===== config.mk =====
export PLATFORM = asap7
export DESIGN_NAME = song_reader
export DESIGN_NICKNAME = d
export VERILOG_FILES = /design/src/rtl/song_reader_pkg.sv /design/src/rtl/song_reader_rom.sv /design/src/rtl/song_reader.sv
export SDC_FILE = /design/constraint.sdc
export NUM_CORES = 1
export LEC_CHECK = 0
export ABC_AREA = 1
export BUFFER_PORTS_ARGS = -buffer_cell BUFx2_ASAP7_75t_R
export CAP_MARGIN = 20
export CORE_MARGIN = 1.5
export CORE_UTILIZATION = 35
export CORNER = TC
export DETAILED_ROUTE_END_ITERATION = 6
export PLACE_DENSITY = 0.54
export SYNTH_ARGS = -nofsm -noshare
export SYNTH_HDL_FRONTEND = slang
export SYNTH_HIERARCHICAL = 1
export SYNTH_MINIMUM_KEEP_SIZE = 0
export SYNTH_SLANG_ARGS = --single-unit
export TNS_END_PERCENT = 10

===== constraint.sdc =====
# times in ps, capacitances in fF
create_clock -name clk -period 250 [get_ports clk]
set_input_delay 37.5 -clock clk [delete_from_list [all_inputs] [get_ports clk]]
set_output_delay 37.5 -clock clk [all_outputs]
set_load 1 [all_outputs]

===== src/rtl/song_reader_pkg.sv =====
// Shared widths, ROM word layout, FSM encoding and the song table for song_reader.
// The song table is a constant function so the ROM elaborates without an init file.
package song_reader_pkg;
  localparam int NOTE_W = 6;
  localparam int DUR_W  = 6;
  localparam int SONG_W = 2;
  localparam int WORD_W = NOTE_W + DUR_W;

  typedef struct packed {
    logic [NOTE_W-1:0] note;
    logic [DUR_W-1:0]  dur;
  } rom_word_t;

  typedef enum logic [2:0] {
    ST_FETCH,
    ST_WAIT_ROM,
    ST_LOAD,
    ST_WAIT_DONE,
    ST_DONE
  } state_t;

  // dur == 0 is the end-of-song marker; unlisted slots read as markers.
  function automatic rom_word_t song_word(input logic [SONG_W-1:0] song,
                                          input logic [15:0]       idx);
    rom_word_t w;
    w = '0;
    case (song)
      2'd0: begin
        case (idx)
          16'd0:   w = '{note: 6'd10, dur: 6'd4};
          16'd1:   w = '{note: 6'd20, dur: 6'd2};
          default: w = '0;
        endcase
      end
      2'd1: begin
        if (idx < 16'd32) begin
          w.note = NOTE_W'(idx + 16'd1);
          w.dur  = DUR_W'((idx << 1) + 16'd1);
        end
      end
      2'd2: begin
        case (idx)
          16'd0:   w = '{note: 6'd7, dur: 6'd9};
          16'd1:   w = '{note: 6'd8, dur: 6'd3};
          16'd2:   w = '{note: 6'd9, dur: 6'd1};
          default: w = '0;
        endcase
      end
      default: w = '0;
    endcase
    return w;
  endfunction
endpackage


===== src/rtl/song_reader_rom.sv =====
// Synchronous-read song ROM: dout is valid the cycle after addr is presented.
module song_rom
  import song_reader_pkg::*;
#(
  parameter int IDX_W = 5
) (
  input  logic                    clk,
  input  logic [SONG_W+IDX_W-1:0] addr,
  output logic [WORD_W-1:0]       dout
);
  always_ff @(posedge clk) begin
    dout <= song_word(addr[SONG_W+IDX_W-1 -: SONG_W], 16'(addr[IDX_W-1:0]));
  end
endmodule


===== src/rtl/song_reader.sv =====
// Walks the selected song one note at a time, strobing each note into the player
// and waiting for its done level before fetching the next word.
module song_reader
  import song_reader_pkg::*;
#(
  parameter int IDX_W = 5
) (
  input  logic              clk,
  input  logic              reset,
  input  logic              play,
  input  logic [SONG_W-1:0] song,
  input  logic              note_done,
  output logic [NOTE_W-1:0] note,
  output logic [DUR_W-1:0]  duration,
  output logic              new_note,
  output logic              song_done,
  output logic [IDX_W-1:0]  note_index
);
  state_t            state, state_nxt;
  logic [SONG_W-1:0] song_q;
  logic [WORD_W-1:0] rom_dout;
  rom_word_t         rom_w;
  logic              song_chg, last_idx;
  logic              ld_word, inc_idx, set_done;

  assign song_chg = (song != song_q);
  assign last_idx = (note_index == '1);
  assign rom_w    = rom_word_t'(rom_dout);
  assign new_note = (state == ST_LOAD) && play;

  // Address is held steady while frozen, so ROM data stays valid in WAIT_ROM.
  song_rom #(.IDX_W(IDX_W)) u_rom (
    .clk  (clk),
    .addr ({song_q, note_index}),
    .dout (rom_dout)
  );

  always_comb begin
    state_nxt = state;
    ld_word   = 1'b0;
    inc_idx   = 1'b0;
    set_done  = 1'b0;
    if (song_chg) begin
      state_nxt = ST_FETCH;
    end else if (play) begin
      case (state)
        ST_FETCH:    state_nxt = ST_WAIT_ROM;
        ST_WAIT_ROM: begin
          if (rom_w.dur == '0) begin
            state_nxt = ST_DONE;
            set_done  = 1'b1;
          end else begin
            state_nxt = ST_LOAD;
            ld_word   = 1'b1;
          end
        end
        ST_LOAD:     state_nxt = ST_WAIT_DONE;
        ST_WAIT_DONE: begin
          if (note_done) begin
            if (last_idx) begin
              state_nxt = ST_DONE;
              set_done  = 1'b1;
            end else begin
              state_nxt = ST_FETCH;
              inc_idx   = 1'b1;
            end
          end
        end
        ST_DONE:     state_nxt = ST_DONE;
        default:     state_nxt = ST_FETCH;
      endcase
    end
  end

  // Song change outranks play; note/duration keep their last values across it.
  always_ff @(posedge clk) begin
    if (reset) begin
      state      <= ST_FETCH;
      song_q     <= song;
      note_index <= '0;
      note       <= '0;
      duration   <= '0;
      song_done  <= 1'b0;
    end else begin
      state <= state_nxt;
      if (song_chg) begin
        song_q     <= song;
        note_index <= '0;
        song_done  <= 1'b0;
      end else begin
        if (inc_idx)  note_index <= note_index + IDX_W'(1);
        if (set_done) song_done  <= 1'b1;
        if (ld_word) begin
          note     <= rom_w.note;
          duration <= rom_w.dur;
        end
      end
    end
  end
endmodule


**Word level (Yosys, flattened, before mapping)**

Cells that the tools add are included.

- Output and inout bits: 19
- Logic and storage cells: 55
- Bits in registers: 35

- Add/subtract/negate cells: 3
- Muxes and demuxes: 24
- Reduce and logical (&&, ||, !) cells: 9
- Bitwise logic cells: 1
- Equal/unequal tests: 11

Operators with widths:

| operator | number |
|---|---|
| $pmux W12 S3 | 1 |
| $pmux W10 S3 | 1 |
| $pmux W11 S2 | 1 |
| $pmux W3 S5 | 1 |
| $mux W1 | 14 |
| $mux W3 | 3 |
| $add A5 B1 Y6 const B | 1 |
| $add A6 B1 Y6 const B | 1 |
| $eq A3 B2 Y1 const B | 2 |
| $logic_not A6 Y1 | 1 |
| $add A5 B1 Y5 const B | 1 |
| $eq A5 B1 Y1 const B | 1 |
| $eq A5 B2 Y1 const B | 1 |
| $eq A5 B5 Y1 const B | 1 |
| $logic_not A5 Y1 | 1 |
| $mux W2 | 2 |
| $reduce_and A2 Y1 | 2 |
| $eq A3 B1 Y1 const B | 1 |
| $eq A3 B3 Y1 const B | 1 |
| $logic_not A3 Y1 | 1 |
| $eq A2 B1 Y1 const B | 1 |
| $eq A2 B2 Y1 const B | 1 |
| $logic_not A2 Y1 | 1 |
| $ne A2 B2 Y1 | 1 |
| 6 further kinds | 6 |

**Logic depth before layout (Yosys ltp)**

Gate-level depths: netlist of the first run.

- Depth in word-level cells: 6
- Gate-level depth with buffers: 8

**Cells and area by module**

Netlist of the first run, hierarchy kept.

Modules (own cells, without submodules):

| module | instances | cells each | seq. area each (µm²) | area an instance (µm²) |
|---|---|---|---|---|
| song_reader | 1 | 151 | 6.707 | 19.668 |
| song_rom | 1 | 76 | 3.499 | 9.914 |

**Worst setup path after synthesis of the first run**

No wires, ideal clock.

- Path type: register -> register
- Start: register state[0]
- End: register duration[2]
- Path buffers: 1
- Data arrival time: 202.4 ps
- Period minus slack after synthesis: 222.9 ps
- Path slack: 27.1 ps
- Cell stages (with the launch flop): 9
- Library setup time: 20.5 ps
- Path through: DFFHQNx1 INVx2 NAND2x2 NOR2x1 OA21x2 NAND2x2 BUFx6f AND2x4 NOR2x2

- Longest elaborated chain between the ends: 5

Ends and longest elaborated chain:

| item | RTL line | text |
|---|---|---|
| start, declared | song_reader.sv:19 | `state_t state, state_nxt;` |
| start signal, assigned | song_reader.sv:85 | `state <= state_nxt;` |
| $eq A3 B1 Y1 | song_reader.sv:46 | `case (state)` |
| $mux W1 | song_reader.sv:46 |  |
| $mux W1 | song_reader.sv:45 | `end else if (play) begin` |
| $mux W1 | song_reader.sv:43 | `if (song_chg) begin` |
| $reduce_and A2 Y1 (no source line) | -- |  |
| end signal, assigned | song_reader.sv:95 | `duration <= rom_w.dur;` |
| end, declared | song_reader.sv:14 | `output logic [DUR_W-1:0] duration,` |

Every way passes these cells.
A chain may end at the register's enable or synchronous reset.

**Worst setup path in the final report of the first run**

- Start: register state[0]
- End: output new_note

- Longest elaborated chain between the ends: 2

Ends and longest elaborated chain:

| item | RTL line | text |
|---|---|---|
| $eq A3 B2 Y1 | song_reader.sv:29 | `assign new_note = (state == ST_LOAD) && play;` |
| $logic_and A1 B1 Y1 | song_reader.sv:29 |  |
| end, declared | song_reader.sv:15 | `output logic new_note,` |

Every way passes these cells.

==> metrics.json, run 1 <==
{
  "status": {
    "status": "completed"
  },
  "critical_path": {
    "crit_required_ps": 213,
    "worstPathMaxFanout": 3,
    "r2r_setup_slack_ps": 13,
    "critical_path.endpoint_type": "output pin",
    "cp_data_arrival_time_ps": 208,
    "regToRegStartpoint": "note_index[1]$_SDFFE_PP0P_",
    "worst-r2r-cell-count": 7,
    "r2r_end": "note_index[0]$_SDFFE_PP0P_",
    "criticalPathCategory": "flop to output pin",
    "crit_path_start": "state[0]$_SDFFE_PP0P_",
    "startpoint_type": "flop"
  },
  "synth": {
    "synth_area_leader_cell": "DFFHQNx1",
    "yosysMostFrequentCell": "INVx1",
    "synth_largest_type_area_fraction": 0.345,
    "ys_top_cells_by_count": "INVx1 (45), DFFHQNx1 (35), NOR2x1 (19), OAI21x1 (19), NAND2x1 (14)",
    "syn_nets": 233,
    "netlist-cell-type-count": 30,
    "ys.flop_type": "DFFHQNx1",
    "synth_area_per_cell_um2": 0.130,
    "syn-instance-count": 227,
    "synth_top_cells_by_area": "DFFHQNx1 (34%), OAI21x1 (7.5%), INVx1 (6.7%)",
    "async_reset_ff_frac": 0,
    "post_synth_instance_area_um2": 29.6,
    "yosysWarnings": 33,
    "postSynthRegisterBits": 35,
    "synth_seq_area_share": 0.345
  },
  "cts": {
    "clock_latency_ps": 53,
    "htree_num_levels": 2,
    "clock-root-buffer": "BUFx2",
    "cts_sinks": 35,
    "tritoncts.num_buffers": 5,
    "clockBufferDepth": 2,
    "clkTransAtPathRegs_ps": 35,
    "cts_tree": "built"
  },
  "timing": {
    "timing.final.hold_violations": 0,
    "final_min_period_over_clock_period": 0.983,
    "final_total_negative_setup_slack_ps": 0,
    "rsz0062_at_grt": "true",
    "worstMarginPinSlew_ps": 126,
    "setup_viol": 0,
    "final_period_minus_worst_setup_slack_ps": 246,
    "timing.slew.headroom": 0.608,
    "report.final.slew_viol_count": 0,
    "finalClockSkew_ps": 6.11,
    "maxClockFrequency_mhz": 4070
  },
  "final_layout": {
    "area_growth_syn_to_layout_pct": 15.3,
    "final_design_area_no_fill_um2": 34.1,
    "drive_above_1_share": 0.375,
    "multi_input_comb_area_um2": 15.8,
    "num_antenna_cells": 0,
    "final.fill_count": 439,
    "area.sequential_um2": 10.2,
    "layout.nets": 269
  },
  "hold_path": {
    "min_path_type": "input pin to flop",
    "min_delay_worst_endpoint": "song_q[1]$_DFFE_PP_",
    "hold_path_depth": 3,
    "min_from": "song[1]"
  },
  "pwr": {
    "worst_ir_drop_vdd_mv": 1.84,
    "power_density_nw_per_um2": 8680,
    "totalPowerFinal_uw": 296,
    "static-leakage-power_uw": 0.0317
  },
  "floorplanning": {
    "rows": 33,
    "die_y_um": 12.2,
    "die-area_um2": 149,
    "top_level_ports": 25,
    "coreArea_um2": 81.8,
    "overall_die_width_um": 12.2,
    "floorplan.initialDensity": 0.362
  },
  "global_routing": {
    "grt-ovfl-total": 0,
    "grt_first_pass_wirelength_um": 748,
    "via_count_of_the_first_global_routing_pass": 1652,
    "grt_start_max_net_pins": 19,
    "grt_util_all_layers": 0.0386
  },
  "job": {
    "cap_violations": 0
  },
  "placed_design": {
    "detailed_place.area_um2": 32.8,
    "gp_congestion": 0.525,
    "place.detailed.hpwl_um": 351,
    "portBuffers": 24
  },
  "routing": {
    "detailroute.wirelength.m3_um": 188,
    "post_route_drc_violation_count": 0,
    "dr.max_layer_used": "M5",
    "vias_per_cell": 4.95,
    "m4WireLength_um": 22,
    "first_pass_iters": 2,
    "dr_total_vias": 1635,
    "wl_m2_um": 205,
    "drtIter0Drc": 16,
    "wl_per_cell_um": 1.32,
    "drt-total-wl_um": 435,
    "antenna_left": 0
  }
}
[power by group]
group | switching, µW | total [µW] | internal (µW)
combinational | 21.2 | 34.2 | 13.0
clock | 54.7 | 93.4 | 38.7
sequential | 1.42 | 168 | 167
[registers in the layout (all words and copies together), names as in the netlist]
name / flops
u_rom/dout: 12
duration: 6
note: 6
note_index: 5
state: 3
song_q: 2
song_done: 1
[per-stage QoR]
stage | setup slack [ps] | hold WS (ps) | utilization | instances
after floorplan | 27.1 | 43.0 | - | 227
final | 4.29 | 18.4 | 0.417 | 330
after CTS | 2.18 | 1.29 | 0.415 | 328
after detailed placement | 21.8 | 45.9 | 0.401 | 315
after global routing | -2.87 | 13.1 | 0.417 | 330
after global placement | 22.5 | 45.8 | 0.401 | 315
[cell families (layout without fill, tap and decap cells)]
| logic type | count (synthesis) | after routing | share of synthesized area |
|---|---|---|---|
| simple gates | 85 | 85 | 0.342 |
| buf+inv | 61 | 98 | 0.122 |
| compound gates | 39 | 39 | 0.152 |
| flops | 35 | 35 | 0.345 |
| xor+xnor | 7 | 7 | 0.0389 |
[cell usage in the layout, fill, tap and decap left out, drive strengths merged, types with 3 or more instances in the layout]
master	n
NOR3	4
AO21	6
NAND3	10
DFFHQN	35
AND3	3
BUF	47
OAI21	19
NAND2	20
NOR2	31
AOI21	10
AND2	15
XOR2	6
INV	51
[critical path, cell delays in order, from the launching register on]
cell and delay (ps):
DFFHQNx1 64, BUFx3 25, AND2x4 21, AND3x1 26, BUFx3 19
[layout make-up]
class                           instances  area share
Clock buffer                            8      0.0197
Inverter                               51      0.0705
Multi-Input combinational cell        131       0.464
Sequential cell                        35       0.299
Tap cell                               66      0.0564
Timing Repair Buffer                   39      0.0902
[metal layers]
metal,vias to the layer above,track usage
M1,749,-
M2,830,0.0894
M3,40,0.0684
M4,16,0.0152
M5,0,0.0167
M6,0,0
M7,-,0
[timing repair]
item,CTS,global route
setup buffers,2,1
hold endpoints to repair,2,1
hold buffers,3,1
gates resized for setup,2,2
endpoints found under the setup margin,3,2
pin swaps,0,0
[how the worst max path moves through the flow]
stage	slack [ps]	cells after the start	end
floorplan	27	8	duration[2]$_SDFFE_PP0P_
finish	4	4	new_note
global placement	22	7	song_done$_SDFFE_PP0P_
CTS	2	4	new_note
global route	-3	4	new_note
detailed placement	22	8	song_done$_SDFFE_PP0P_
No activity file was read; power rests on OpenSTA's default activity.
==> run 2: changes to the inputs <==
clock period = 260 ps   (was 250 ps; I/O delays follow)
==> metrics.json, run 2 (synthesis gave the netlist of run 1 again) <==
{
  "hold_path": {
    "hold_path_depth": {"value": 2, "change": "-1"},
    "min_path_type": "input pin to flop"
  },
  "cts": {
    "cts_sinks": {"value": 35, "change": "unchanged"},
    "clock_latency": {"value": 51, "unit": "ps", "change": "-2 ps"},
    "htree_num_levels": {"value": 2, "change": "unchanged"},
    "clock-root-buffer": "BUFx2",
    "clkTransAtPathRegs": {"value": 33, "unit": "ps", "change": "-2 ps"},
    "clockBufferDepth": {"value": 2, "change": "unchanged"},
    "tritoncts.num_buffers": {"value": 5, "change": "unchanged"},
    "post-cts-setup-buffer-count": {"value": 0, "change": "-2"},
    "cts_tree": "built"
  },
  "timing": {
    "timing.final.hold_violations": {"value": 0, "change": "unchanged"},
    "final_period_minus_worst_setup_slack_ps": 247,
    "maxClockFrequency_mhz": 4040,
    "worstMarginPinSlew": {"value": 122, "unit": "ps", "change": "-3.67 ps"},
    "finalClockSkew": {"value": 4.83, "unit": "ps", "change": "-1.28 ps"},
    "setup_viol": {"value": 0, "change": "unchanged"},
    "final_min_period_over_clock_period": 0.951,
    "report.final.slew_viol_count": {"value": 0, "change": "unchanged"},
    "timing.slew.headroom": {"value": 0.619, "change": "+0.0115"},
    "rsz0062_at_grt": "false",
    "final_total_negative_setup_slack": {"value": 0, "unit": "ps", "change": "unchanged"},
    "post-route-worst-setup-slack": {"value": 12.8, "unit": "ps", "change": "+8.47 ps"}
  },
  "final_layout": {
    "largest_register_ffs": {"value": 12, "change": "unchanged"},
    "area_growth_syn_to_layout_pct": 12.9,
    "final.fill_count": {"value": 420, "change": "-4.3%"},
    "layout.nets": {"value": 261, "change": "-3.0%"},
    "register_ranked_first_by_flip_flop_count": "u_rom/dout",
    "leading_cell_type_in_the_layout_fill_and_taps_excluded": "INVx1",
    "reg_top3": "u_rom/dout: 12 flops, duration: 6 flops, note: 6 flops",
    "most-common-layout-cells": "INVx1 (43), DFFHQNx1 (35), BUFx2 (33), NOR2x1 (19), OAI21x1 (19)",
    "final_design_area_no_fill": {"value": 33.4, "unit": "µm²", "change": "-2.1%"},
    "num_antenna_cells": {"value": 0, "change": "unchanged"},
    "drive_above_1_share": {"value": 0.355, "change": "-0.0195"}
  },
  "status": {
    "status": "completed"
  },
  "floorplanning": {
    "top_level_ports": {"value": 25, "change": "unchanged"},
    "overall_die_width": {"value": 12.2, "unit": "µm", "change": "unchanged"},
    "die-area": {"value": 149, "unit": "µm²", "change": "unchanged"},
    "coreArea": {"value": 81.8, "unit": "µm²", "change": "unchanged"},
    "die_y": {"value": 12.2, "unit": "µm", "change": "unchanged"},
    "floorplan.initialDensity": {"value": 0.362, "change": "unchanged"},
    "rows": {"value": 33, "change": "unchanged"}
  },
  "routing": {
    "antenna_left": {"value": 0, "change": "unchanged"},
    "vias_per_cell": {"value": 5.02, "change": "+1.4%"},
    "first_pass_iters": {"value": 2, "change": "unchanged"},
    "dr_total_vias": {"value": 1618, "change": "-1.0%"},
    "drt-total-wl": {"value": 420, "unit": "µm", "change": "-3.4%"},
    "drtIter0Drc": {"value": 17, "change": "+1"},
    "post_route_drc_violation_count": {"value": 0, "change": "unchanged"},
    "wl_per_cell": {"value": 1.30, "unit": "µm", "change": "-1.0%"}
  },
  "critical_path": {
    "startpoint_type": "flop",
    "criticalPathCategory": "flop to output pin",
    "critical_path.endpoint_type": "output pin",
    "worst-r2r-cell-count": {"value": 8, "change": "+1"},
    "cp_data_arrival_time": {"value": 208, "unit": "ps", "change": "about the same"},
    "worstPathMaxFanout": {"value": 9, "change": "+6"},
    "crit_required": {"value": 221, "unit": "ps", "change": "+9 ps"}
  },
  "placed_design": {
    "gp_congestion": {"value": 0.497, "change": "-5.4%"},
    "portBuffers": {"value": 24, "change": "unchanged"},
    "place.detailed.hpwl": {"value": 342, "unit": "µm", "change": "-2.6%"},
    "post-place-ws": {"value": 16.7, "unit": "ps", "change": "-5.19 ps"},
    "detailed_place.area": {"value": 32.5, "unit": "µm²", "change": "-0.89%"}
  },
  "pwr": {
    "power_density": {"value": 8480, "unit": "nW/µm²", "change": "-2.3%"},
    "share_seq_of_total_power": {"value": 0.572, "change": "+0.003"},
    "power_frac_clock": {"value": 0.317, "change": "about the same"},
    "combinational_power_share": {"value": 0.112, "change": "-0.004"},
    "internal-power": {"value": 209, "unit": "µW", "change": "-4.2%"},
    "p_sw": {"value": 73.8, "unit": "µW", "change": "-4.5%"},
    "worst_ir_drop_vdd": {"value": 1.75, "unit": "mV", "change": "-4.7%"},
    "static-leakage-power": {"value": 0.0303, "unit": "µW", "change": "-4.6%"},
    "netSwitchingFraction": {"value": 0.261, "change": "-0.000585"}
  },
  "global_routing": {
    "grt_start_max_net_pins": {"value": 13, "change": "-6"},
    "grt_first_pass_wirelength": {"value": 719, "unit": "µm", "change": "-3.9%"},
    "grt-ovfl-total": {"value": 0, "change": "unchanged"},
    "grt_util_all_layers": {"value": 0.0373, "change": "-0.00130"},
    "via_count_of_the_first_global_routing_pass": {"value": 1606, "change": "-2.8%"}
  },
  "job": {
    "cap_violations": {"value": 0, "change": "unchanged"}
  }
}
[run 2: final timing paths]
| path | startpoint | end | slack [ps] |
|---|---|---|---|
| worst max-delay path | note_index[2]$_SDFFE_PP0P_ | note_index[2] | 13 |
| worst min-delay path | song[0] | song_q[0]$_DFFE_PP_ | 4 |
| worst max register to register | state[0]$_SDFFE_PP0P_ | note[1]$_SDFFE_PP0P_ | 20 |
| worst min register to register | song_done$_SDFFE_PP0P_ | song_done$_SDFFE_PP0P_ | 53 |
[run 2: per-stage QoR]
| step | hold WS, ps | total power [µW] | std cells | utilization |
|---|---|---|---|---|
| detailed placement | 47.6 | 200 | 311 | 0.397 |
| global route | 0.461 | 293 | 322 | 0.408 |
| floorplan | 44.5 | 196 | 227 | - |
| finish | 4.41 | 283 | 322 | 0.408 |
| global placement | 47.7 | 200 | 311 | 0.397 |
| CTS | 1.80 | 286 | 321 | 0.407 |
[run 2: worst max-delay path: stages, from the launching register on]
cell,delay (ps)
DFFHQNx1,65
INVx1,54
BUFx2,37
[run 2: layout make-up]
type / count / area [µm²] / share of cell area
multi-input cells: 131 / 15.8 / 0.472
inverters: 51 / 2.41 / 0.0720
clock buffers: 8 / 0.671 / 0.0201
flip-flops and latches: 35 / 10.2 / 0.306
repair buffers: 31 / 2.43 / 0.0729
well taps: 66 / 1.92 / 0.0576
[run 2: routing by layer]
layer	vias to the layer above	track usage	wire, µm
M1	732	-	-
M2	833	0.0868	191
M3	39	0.0647	184
M4	14	0.0136	25
M5	0	0.0186	19
M6	0	0	0
M7	-	0	0
[run 2: power groups by stage]
stage | combinational (µW) | sequential (µW) | clock [µW]
after CTS | 31.9 | 162 | 91.9
after floorplan | 27.2 | 169 | 0
after detailed placement | 31.4 | 169 | 0
after global placement | 31.5 | 169 | 0
final | 31.7 | 162 | 89.7
after global routing | 33.6 | 162 | 97.6
[run 2: what timing repair did]
| item | 4_1_cts | 5_1_grt |
|---|---|---|
| hold endpoints to repair | 2 | 1 |
| endpoints found under the setup margin | 1 | 1 |
| resized for setup | 1 | 1 |
| hold buffers | 2 | 1 |
| cloned | 0 | 0 |
| pin swaps | 0 | 0 |
==> run 3: changes to the inputs <==
ABC_AREA = unset   (was 1)
CELL_PAD_IN_SITES_DETAIL_PLACEMENT = 1   (was unset)
CELL_PAD_IN_SITES_GLOBAL_PLACEMENT = 2   (was unset)
PLACE_DENSITY = 0.77   (was 0.54)
REMOVE_ABC_BUFFERS = 1   (was unset)
==> metrics.json, run 3 <==
{
  "status": {
    "status": "completed"
  },
  "placed_design": {
    "place.detailed.hpwl": {"value": 392, "unit": "µm", "change": "+15%"},
    "portBuffers": {"value": 24, "change": "unchanged"},
    "dpl.cell_count": {"value": 290, "change": "-6.8%"},
    "gp_congestion": {"value": 0.507, "change": "+2.0%"}
  },
  "cts": {
    "clkTransAtPathRegs": {"value": 35, "unit": "ps", "change": "+2 ps"},
    "clockBufferDepth": {"value": 2, "change": "unchanged"},
    "htree_num_levels": {"value": 2, "change": "unchanged"},
    "cts_sinks": {"value": 35, "change": "unchanged"},
    "clock-root-buffer": "BUFx2",
    "cts_tree": "built",
    "clock_latency": {"value": 52, "unit": "ps", "change": "about the same"},
    "tritoncts.num_buffers": {"value": 5, "change": "unchanged"}
  },
  "pwr": {
    "worst_ir_drop_vdd": {"value": 2.87, "unit": "mV", "change": "+64%"},
    "totalPowerFinal": {"value": 321, "unit": "µW", "change": "+13%"},
    "power_density": {"value": 10600, "unit": "nW/µm²", "change": "+25%"},
    "static-leakage-power": {"value": 0.0287, "unit": "µW", "change": "-5.0%"}
  },
  "final_layout": {
    "largest_register_ffs": {"value": 12, "change": "unchanged"},
    "num_antenna_cells": {"value": 0, "change": "unchanged"},
    "drive_above_1_share": {"value": 0.368, "change": "+0.0123"},
    "reg_top3": "u_rom/dout: 12 flops, duration: 6 flops, note: 6 flops",
    "layout.nets": {"value": 247, "change": "-5.4%"},
    "final.fill_count": {"value": 464, "change": "+10%"},
    "register_ranked_first_by_flip_flop_count": "u_rom/dout",
    "postLayoutCoreUtil": {"value": 0.445, "change": "+0.0369"},
    "most-common-layout-cells": "INVx1 (39), DFFHQNx1 (34), BUFx2 (32), OR3x1 (19), BUFx3 (15)",
    "area_growth_syn_to_layout_pct": 21.5,
    "finish.cell_count_without_fillers": {"value": 302, "change": "-6.2%"},
    "leading_cell_type_in_the_layout_fill_and_taps_excluded": "INVx1"
  },
  "critical_path": {
    "path_cells": "XNOR2x1 -> OR5x1 -> BUFx6f -> OR3x1 -> OA211x2",
    "worstPathMaxFanout": {"value": 11, "change": "+2"},
    "r2r_setup_slack": {"value": 0.5, "unit": "ps", "change": "-20 ps"},
    "cpLargestDelayFamily": "simple AND/OR/NAND/NOR gates",
    "crit_path_top_delay_cell": "DFFHQNx1",
    "crit_required": {"value": 310, "unit": "ps", "change": "+89 ps"},
    "startpoint_type": "flop",
    "cpPeakStageDelay": {"value": 64, "unit": "ps", "change": "about the same"},
    "criticalPathCategory": "flop to flop",
    "critical_path.endpoint_type": "flop",
    "cp_data_arrival_time": {"value": 309, "unit": "ps", "change": "+101 ps"},
    "critical_path_buf_inv_count": {"value": 1, "change": "-1"}
  },
  "timing": {
    "final_min_period_over_clock_period": {"value": 0.998, "change": "+0.0471"},
    "timing.final.hold_violations": {"value": 0, "change": "unchanged"},
    "maxClockFrequency": {"value": 3850, "unit": "MHz", "change": "-4.7%"},
    "fin_hold_ws": {"value": 6.40, "unit": "ps", "change": "+1.99 ps"},
    "final_period_minus_worst_setup_slack": {"value": 259, "unit": "ps", "change": "+12.2 ps"},
    "final_total_negative_setup_slack": {"value": 0, "unit": "ps", "change": "unchanged"},
    "timing.slew.headroom": {"value": 0.709, "change": "+0.0900"},
    "worstMarginPinSlew": {"value": 93.1, "unit": "ps", "change": "-28.8 ps"},
    "finalClockSkew": {"value": 5.01, "unit": "ps", "change": "+0.173 ps"},
    "rsz0062_at_grt": "true",
    "setup_viol": {"value": 0, "change": "unchanged"},
    "report.final.slew_viol_count": {"value": 0, "change": "unchanged"}
  },
  "hold_path": {
    "min_path_type": "input pin to flop"
  },
  "routing": {
    "dr_total_vias": {"value": 1776, "change": "+9.8%"},
    "wl_m2": {"value": 222, "unit": "µm", "change": "+16%"},
    "wl_per_cell": {"value": 1.62, "unit": "µm", "change": "+24%"},
    "detailroute.wirelength.m3": {"value": 220, "unit": "µm", "change": "+20%"},
    "antenna_left": {"value": 0, "change": "unchanged"},
    "post_route_drc_violation_count": {"value": 0, "change": "unchanged"},
    "drtIter0Drc": {"value": 22, "change": "+5"},
    "m4WireLength": {"value": 31, "unit": "µm", "change": "+24%"},
    "first_pass_iters": {"value": 3, "change": "+1"},
    "vias_per_cell": {"value": 5.88, "change": "+17%"},
    "drt-total-wl": {"value": 489, "unit": "µm", "change": "+16%"}
  },
  "synth": {
    "synth_top_cells_by_area": "DFFHQNx1 (41%), INVx1 (7.3%), OR3x1 (6.6%)",
    "yosysMostFrequentCell": "INVx1",
    "ys.flop_type": "DFFHQNx1",
    "syn-instance-count": {"value": 202, "change": "-11%"},
    "synth_area_leader_cell": "DFFHQNx1",
    "post_synth_instance_area": {"value": 25.0, "unit": "µm²", "change": "-15%"},
    "synth_seq_area_share": {"value": 0.408, "change": "+0.0632"},
    "synth_area_per_cell": {"value": 0.124, "unit": "µm²", "change": "-5.0%"},
    "ys_top_cells_by_count": "INVx1 (42), DFFHQNx1 (35), OR3x1 (19)",
    "async_reset_ff_frac": {"value": 0, "change": "unchanged"},
    "postSynthRegisterBits": {"value": 35, "change": "unchanged"},
    "yosysWarnings": {"value": 33, "change": "unchanged"},
    "netlist-cell-type-count": {"value": 31, "change": "+3.3%"},
    "synth_largest_type_area_fraction": {"value": 0.408, "change": "+0.0632"}
  },
  "job": {
    "cap_violations": {"value": 0, "change": "unchanged"}
  },
  "floorplanning": {
    "rows": {"value": 30, "change": "-9.1%"},
    "floorplan.initialDensity": {"value": 0.366, "change": "+0.00478"},
    "top_level_ports": {"value": 25, "change": "unchanged"},
    "coreArea": {"value": 68.2, "unit": "µm²", "change": "-17%"},
    "die_y": {"value": 11.5, "unit": "µm", "change": "-6.1%"},
    "die-area": {"value": 131, "unit": "µm²", "change": "-12%"},
    "overall_die_width": {"value": 11.5, "unit": "µm", "change": "-6.1%"}
  },
  "global_routing": {
    "grt_start_max_net_pins": {"value": 15, "change": "+2"},
    "grt_first_pass_wirelength": {"value": 819, "unit": "µm", "change": "+14%"},
    "grt_util_all_layers": {"value": 0.0472, "change": "+0.00986"},
    "grt-ovfl-total": {"value": 0, "change": "unchanged"},
    "via_count_of_the_first_global_routing_pass": {"value": 1695, "change": "+5.5%"}
  }
}
## run 3: cell types whose count changed after synthesis, moves of 8 or more
cell     change
AND3x1      +11
NOR2x2      -11
OA211x2     +12
AND2x4       -8
OAI21x1     -19
NAND2x1     -10
OR3x1       +19
NAND3x1     -10
NOR2x1      -13
## run 3: what timing repair did
item                                    4_1_cts  5_1_grt
gates resized for setup                       6        1
endpoints found under the setup margin       15       13
gates cloned                                  0        0
setup buffers                                 0        2
hold buffers                                  2        0
endpoints found under the hold margin         2        0
pin swaps                                     1        0
## run 3: area by class of cell
type,instances,area [µm²],share of cell area
repair buffers,42,3.35,0.110
clock buffers,8,1.08,0.0355
inverters,43,1.95,0.0643
flip-flops and latches,35,10.2,0.336
well taps,60,1.75,0.0576
multi-input cells,114,12.0,0.396
## run 3: cells by family after synthesis
| family | share of synthesized area |
|---|---|
| AO/OA/AOI/OAI | 0.192 |
| buffers and inverters | 0.113 |
| AND/OR/NAND/NOR | 0.240 |
| XOR/XNOR | 0.0466 |
| flip-flops | 0.408 |
## run 3: path summary, 6_finish.rpt
path / startpoint / end / cells after the start
worst max register to register: song_q[0]$_DFFE_PP_ / note[3]$_SDFFE_PP0P_ / 5
worst max-delay path: song_q[0]$_DFFE_PP_ / note[3]$_SDFFE_PP0P_ / 5
worst min-delay path: song[0] / song_q[0]$_DFFE_PP_ / 2
worst min register to register: song_done$_SDFFE_PP0P_ / song_done$_SDFFE_PP0P_ / 2
## run 3: per-stage QoR
| step | instance area, µm² | setup slack, ps |
|---|---|---|
| finish | 30.4 | 0.530 |
| global route | 30.4 | -2.74 |
| CTS | 30.2 | 1.73 |
| detailed placement | 28.8 | -1.97 |
| global placement | 28.8 | 0.207 |
| floorplan | 24.1 | -12.6 |
## run 3: layer usage
layer	vias up	part of all wire	GRT usage
M7	-	0	0
M1	761	-	-
M6	0	0	0
M3	68	0.45	0.0868
M4	20	0.063	0.0179
M5	0	0.031	0.0142
M2	927	0.45	0.111
## run 3: power breakdown
| part | leakage, µW | internal (µW) | total, µW | switching, µW |
|---|---|---|---|---|
| logic | 0.0195 | 12.0 | 27.9 | 15.9 |
| clock network | 0.00143 | 77.4 | 132 | 54.1 |
| registers | 0.00780 | 160 | 162 | 1.53 |
| total | 0.0287 | 250 | 321 | 71.6 |
## run 3: worst reg2reg max path: cells and delay by family (launching register included)
kind	cells	stage delay [ps]
AO/OA/AOI/OAI	1	36
XOR/XNOR	1	31
buffers and inverters	1	31
flip-flops	1	64
AND/OR/NAND/NOR	2	95
